## src/rtl/pulse_bram_arbiter.sv

```systemverilog
`default_nettype none
//============================================================================
// Module   : pulse_bram_arbiter
// Purpose  : Shares the single-port pulse BRAM between the pulse generator
//            (requester A, read-modify-write accumulation with an optional
//            lock) and the playout reader (requester B, streaming reads).
//            This block owns the BRAM ena/we/addr/din pins.
// Revision : 1.0 - initial release
//----------------------------------------------------------------------------
// Parameters
//   B_MAX_RUN    : playout grants allowed in a row while A waits (1..15)
//   LOCK_TIMEOUT : cycles an A lock may be held before forced release (2..255)
// Ports
//   clk, rst_n                  : clock, asynchronous active-low reset
//   a_req/a_we/a_lock/a_addr/a_wdata -> a_gnt (comb), a_rvalid/a_rdata
//   b_req/b_addr                -> b_gnt (comb), b_rvalid/b_rdata
//   bram_ena/we/addr/din        : registered BRAM command pins
//   bram_dout                   : BRAM read data, valid the cycle after a read
//   lock_err                    : sticky, set when an A lock times out
// Build option
//   PULSE_ARB_CLR_ON_READ_EN    : each granted playout read is followed by a
//                                 write of 0 to the same word (clear-on-read)
//============================================================================
module pulse_bram_arbiter #(
    parameter int B_MAX_RUN    = 4,
    parameter int LOCK_TIMEOUT = 8
) (
    input  logic        clk,
    input  logic        rst_n,
    input  logic        a_req,
    input  logic        a_we,
    input  logic        a_lock,
    input  logic [31:0] a_addr,
    input  logic [31:0] a_wdata,
    output logic        a_gnt,
    output logic        a_rvalid,
    output logic [31:0] a_rdata,
    input  logic        b_req,
    input  logic [31:0] b_addr,
    output logic        b_gnt,
    output logic        b_rvalid,
    output logic [31:0] b_rdata,
    output logic        bram_ena,
    output logic        bram_we,
    output logic [31:0] bram_addr,
    output logic [31:0] bram_din,
    input  logic [31:0] bram_dout,
    output logic        lock_err
);

    localparam logic [1:0] c_IDLE   = 2'd0;
    localparam logic [1:0] c_A_LOCK = 2'd1;
`ifdef PULSE_ARB_CLR_ON_READ_EN
    localparam logic [1:0] c_B_CLR  = 2'd2;
`endif
    localparam logic [3:0] c_RUN_MAX = 4'(B_MAX_RUN);
    localparam logic [7:0] c_TIMEOUT = 8'(LOCK_TIMEOUT);

    logic [1:0] r_state;
    logic [1:0] w_state_nxt;
    logic [3:0] r_b_run;
    logic [7:0] r_lock_tmr;
    logic       r_a_rd_pend;
    logic       r_b_rd_pend;
    logic       w_a_gnt;
    logic       w_b_gnt;
    logic       w_timeout;

    // Read data is the raw BRAM output; rvalid qualifies which requester owns it.
    assign a_rdata = bram_dout;
    assign b_rdata = bram_dout;

    // Grants are combinational; masked while reset is asserted.
    assign a_gnt = w_a_gnt & rst_n;
    assign b_gnt = w_b_gnt & rst_n;

    //------------------------------------------------------------------------
    // State register
    //------------------------------------------------------------------------
    always_ff @(posedge clk or negedge rst_n) begin
        if (!rst_n) begin
            r_state <= c_IDLE;
        end else begin
            r_state <= w_state_nxt;
        end
    end

    //------------------------------------------------------------------------
    // Next-state logic
    //------------------------------------------------------------------------
    always_comb begin
        w_state_nxt = r_state;
        case (r_state)
            c_IDLE: begin
                if (w_a_gnt && !a_we && a_lock) begin
                    w_state_nxt = c_A_LOCK;
                end
`ifdef PULSE_ARB_CLR_ON_READ_EN
                else if (w_b_gnt) begin
                    w_state_nxt = c_B_CLR;
                end
`endif
            end
            c_A_LOCK: begin
                // A write always ends the lock, whatever a_lock says.
                if (w_timeout || (w_a_gnt && a_we) || (!a_req && !a_lock)) begin
                    w_state_nxt = c_IDLE;
                end
            end
`ifdef PULSE_ARB_CLR_ON_READ_EN
            c_B_CLR: begin
                w_state_nxt = c_IDLE;
            end
`endif
            default: begin
                w_state_nxt = c_IDLE;
            end
        endcase
    end

    //------------------------------------------------------------------------
    // Grant / output logic
    //------------------------------------------------------------------------
    always_comb begin
        w_a_gnt   = 1'b0;
        w_b_gnt   = 1'b0;
        w_timeout = 1'b0;
        case (r_state)
            c_IDLE: begin
                // Playout has priority unless it has used up its run while A waits.
                if (a_req && (!b_req || (r_b_run == c_RUN_MAX))) begin
                    w_a_gnt = 1'b1;
                end else if (b_req) begin
                    w_b_gnt = 1'b1;
                end
            end
            c_A_LOCK: begin
                if (r_lock_tmr == c_TIMEOUT) begin
                    w_timeout = 1'b1;
                end else begin
                    w_a_gnt = a_req;
                end
            end
            default: begin
                w_a_gnt = 1'b0;
            end
        endcase
    end

    //------------------------------------------------------------------------
    // BRAM command pins, read-valid pipeline, run counter, lock timer
    //------------------------------------------------------------------------
    always_ff @(posedge clk or negedge rst_n) begin
        if (!rst_n) begin
            bram_ena    <= 1'b0;
            bram_we     <= 1'b0;
            bram_addr   <= 32'd0;
            bram_din    <= 32'd0;
            r_a_rd_pend <= 1'b0;
            r_b_rd_pend <= 1'b0;
            a_rvalid    <= 1'b0;
            b_rvalid    <= 1'b0;
            r_b_run     <= 4'd0;
            r_lock_tmr  <= 8'd0;
            lock_err    <= 1'b0;
        end else begin
            bram_ena <= w_a_gnt | w_b_gnt;
            bram_we  <= w_a_gnt & a_we;
            if (w_a_gnt) begin
                bram_addr <= a_addr;
                if (a_we) begin
                    bram_din <= a_wdata;
                end
            end else if (w_b_gnt) begin
                bram_addr <= b_addr;
            end
`ifdef PULSE_ARB_CLR_ON_READ_EN
            // bram_addr still holds the playout address from the previous cycle.
            if (r_state == c_B_CLR) begin
                bram_ena <= 1'b1;
                bram_we  <= 1'b1;
                bram_din <= 32'd0;
            end
`endif
            r_a_rd_pend <= w_a_gnt & ~a_we;
            r_b_rd_pend <= w_b_gnt;
            a_rvalid    <= r_a_rd_pend;
            b_rvalid    <= r_b_rd_pend;

            if (w_a_gnt || !a_req) begin
                r_b_run <= 4'd0;
            end else if (w_b_gnt) begin
                r_b_run <= r_b_run + 4'd1;
            end

            // Timer sits at 0 outside the lock, so it starts from 0 on entry.
            if (r_state == c_A_LOCK) begin
                r_lock_tmr <= r_lock_tmr + 8'd1;
            end else begin
                r_lock_tmr <= 8'd0;
            end

            if (w_timeout) begin
                lock_err <= 1'b1;
            end
        end
    end

endmodule
`default_nettype wire

```

## config.mk

```make
export PLATFORM = asap7
export DESIGN_NAME = pulse_bram_arbiter
export DESIGN_NICKNAME = d
export VERILOG_FILES = /design/src/rtl/pulse_bram_arbiter.sv
export SDC_FILE = /design/constraint.sdc
export NUM_CORES = 1
export LEC_CHECK = 0
export ABC_AREA = 1
export BUFFER_PORTS_ARGS = -buffer_cell BUFx2_ASAP7_75t_R
export CORE_UTILIZATION = 45
export CORNER = BC
export CTS_CLUSTER_DIAMETER = 5
export DETAILED_ROUTE_END_ITERATION = 12
export PLACE_DENSITY_LB_ADDON = 0.2
export SETUP_SLACK_MARGIN = 40.0
export SYNTH_ARGS = -nofsm -noshare
export SYNTH_HDL_FRONTEND = slang
export SYNTH_SLANG_ARGS = --single-unit
```

## constraint.sdc

```tcl
# times in ps, capacitances in fF
create_clock -name clk -period 180 [get_ports clk]
set_input_delay 36 -clock clk [delete_from_list [all_inputs] [get_ports clk]]
set_output_delay 36 -clock clk [all_outputs]
set_load 2 [all_outputs]
```

==> out/results.ini <==
[logic_synthesis]
synth_most_common_cell = INVx1
netlist_instances = 565
ys_top_cells_by_count = INVx1 (87), DFFASRHQNx1 (84), AOI21x1 (72), BUFx2 (72), NAND2x1 (70)
yosys.area.top_type = DFFASRHQNx1
synth_top_flop_cell = DFFASRHQNx1
ys_seq_area_share_pct = 41.2
synthDistinctLibCells = 23
yosys-top-cells-area = DFFASRHQNx1 (41%), AOI21x1 (11%), NAND2x1 (7.9%)
synth_top_area_share_pct = 41.2
yosys_warnings = 1
ys_seq_elements = 84
async_flop_share_pct = 100
synth_area_per_cell_sq_um = 0.137
syn_area_sq_um = 77.3

[critical_path]
cp-start-kind = register
r2r-start = r_lock_tmr[0]
endpoint_kind = output pin
slowest_stage = DFFASRHQNx1
r2r_setup_slack_ps = -34
timing.rr.end = bram_addr[22]
cp.required_ps = 144
worst-setup-path-type = register to output pin
cp.arrival_ps = 188
worstSetupEndpoint = a_gnt
critical_path_peak_fanout = 2
ff2ff_path_depth = 12
critPathMaxStageDelay_ps = 47
crit_path_cell_trace = NAND2x1, NOR2x1, BUFx3, NAND3x2, AND3x1, BUFx3
path_common_cell = BUFx3
cp-startpoint = r_lock_tmr[1]

[floorplan]
core_sq_um = 169
die-area_sq_um = 228
fp.dieW_microns = 15.1
pin_count = 269
row_count = 48
start_util_pct = 45.6
die_y_microns = 15.1

[timing]
hold_slack_ps = 2.65
final.setup.worst_slack_ps = -43.9
rsz0062_at_grt = yes
relSlewSlack_pct = 54.1
tightestPinTransition_ps = 147
fmax_mhz = 4470
min_period_ps = 224
fin_crit_sh_pct = 124
setup_viol = 72
hold_viol = 0
report.final.slew_viol_count = 0
finClkSkew_ps = 3.35

[cells_and_area]
areaGrowthSynthToFinish_pct = 56.9
ff_latch_area_sq_um = 31.8
multiInputGateArea_sq_um = 39.9
stdcell_area_sq_um = 121
num-fill-cells = 749
diodes = 0
nets = 1097
fin_util_pct = 71.6
drive_above_1_share_pct = 58.4

[routing]
viasPerCell = 5.80
m3_wirelength_microns = 947
antenna_left = 0
drt_iter0_drc = 109
via_count = 6161
drcViolationCount = 0
drt_wl_total_mm = 1.91
wl_m2_microns = 661
wire_per_inst_microns = 1.80
routed-wl-m4_microns = 184
drt-pass1-iter-count = 2

[cts]
clk_pin_slew_ps = 19
cts_buffer_depth = 2
cts_tree = done
cts.sinks = 84
cts_buffers = 9
clk_latency_ps = 48
cts_root_buf = BUFx4
cts-htree-levels = 3

[global_routing]
grt_pass1_wl_mm = 2.82
grt-ovfl-total = 0
grt_max_degree = 85
grt_usage_pct = 9.58
grt_pass1_vias = 5997

[power]
powerDensity_nw_per_um2 = 21600
p_total_mw = 2.62
irDropWorstVdd_uv = 6260
power_leakage_nw = 70.5

[placement]
place_area_sq_um = 94.7
gp_congestion = 0.560
dpl.hpwl_mm = 1.24
post-place-ws_ps = -6.99
port_buffers = 172

[min_path]
hp-class = input pin to register

[status]
status = finished, violations left
violations = setup timing

[flow_run]
maxCapViolations = 0

-- routing by layer --
metal / global-route usage [%] / share of wire, % / vias to the layer above
M5: 3.82 / 5.7 / 42
M7: 0 / 0 / -
M1: - / - / 2331
M4: 3.03 / 9.6 / 149
M2: 20.9 / 35 / 3294
M3: 19.0 / 50 / 345
M6: 0.534 / 0.42 / 0
-- registers in the layout (all words and copies together) (netlist names) --
name and cells:
r_lock_tmr 8, lock_err 1, r_b_run 4, bram_ena 1, b_rvalid 1, a_rvalid 1
r_a_rd_pend 1, bram_din 32, r_b_rd_pend 1, r_state 1, bram_addr 32, bram_we 1
-- cells by family after synthesis --
logic type,after synthesis,share of synthesized area (%)
other,1,0.0566
buffers and inverters,177,15.7
XOR/XNOR,2,0.415
AND/OR/NAND/NOR,221,30.6
AO/OA/AOI/OAI,80,12.0
flip-flops,84,41.2
-- layout by cell type, fill, tap and decap left out, types with 2 or more instances in the layout --
master | netlist | routed
NAND3x2 | 1 | 2
AND3x1 | 7 | 7
NAND2x1 | 70 | 37
BUFx6f | 11 | 40
BUFx2 | 72 | 144
INVx2 | 0 | 19
NOR2x1 | 43 | 40
NOR3x2 | 0 | 32
INVx1 | 87 | 66
NAND3x1 | 5 | 4
TIEHIx1 | 1 | 84
DFFASRHQNx1 | 84 | 84
BUFx4 | 0 | 9
XOR2x2 | 2 | 2
INVx3 | 1 | 6
NOR3x1 | 35 | 3
NAND2x2 | 16 | 49
AND2x2 | 39 | 38
AND2x4 | 1 | 2
OA21x2 | 3 | 3
BUFx3 | 0 | 192
OAI21x1 | 4 | 4
AOI21x1 | 72 | 72
BUFx12f | 5 | 16
NOR2x2 | 4 | 8
-- critical path: cells and delay by family (launching register included) --
kind	cells	cell delay, ps
DFF	1	47
and+or+nand+nor	4	60
buffers and inverters	2	32
-- report_power, final --
group          total, mW  leakage [nW]  switching [mW]  internal (mW)
Sequential         0.798          9.82          0.0476          0.751
Clock              0.406          1.09           0.243          0.164
Combinational       1.42          59.6           0.681          0.738
Total               2.62          70.5           0.971           1.65
-- cell type report --
type	instances	share of cell area (%)
repair buffers	392	30.8
multi-input cells	304	32.9
well taps	96	2.31
flip-flops and latches	84	26.3
clock buffers	11	0.962
tie cells	84	3.03
clock inverters	4	0.252
inverters	88	3.47
-- worst min-delay path by stage --
| stage | cells after the start | from | endpoint |
|---|---|---|---|
| floorplan | 0 | rst_n | a_rvalid |
| global placement | 1 | r_b_rd_pend | b_rvalid |
| detailed placement | 1 | r_b_rd_pend | b_rvalid |
| CTS | 3 | a_addr[4] | bram_addr[4] |
| global route | 3 | a_wdata[7] | bram_din[7] |
| finish | 3 | a_wdata[24] | bram_din[24] |
-- metrics by stage --
| stage | instances | TNS, ps |
|---|---|---|
| 2_1_floorplan | 648 | -1516 |
| 3_3_place_gp | 876 | -81.3 |
| 3_5_place_dp | 876 | -162 |
| 4_1_cts | 1015 | -1352 |
| 5_1_grt | 1063 | -2231 |
| 6_report | 1063 | -1812 |
-- timing repair --
action,CTS,global route
hold endpoints to repair,36,6
gates cloned,13,1
resized for setup,144,86
setup endpoints to repair,149,149
hold buffers,36,6
setup buffers,75,41
pin swaps,42,81
Power figures use the tool's default switching activity.
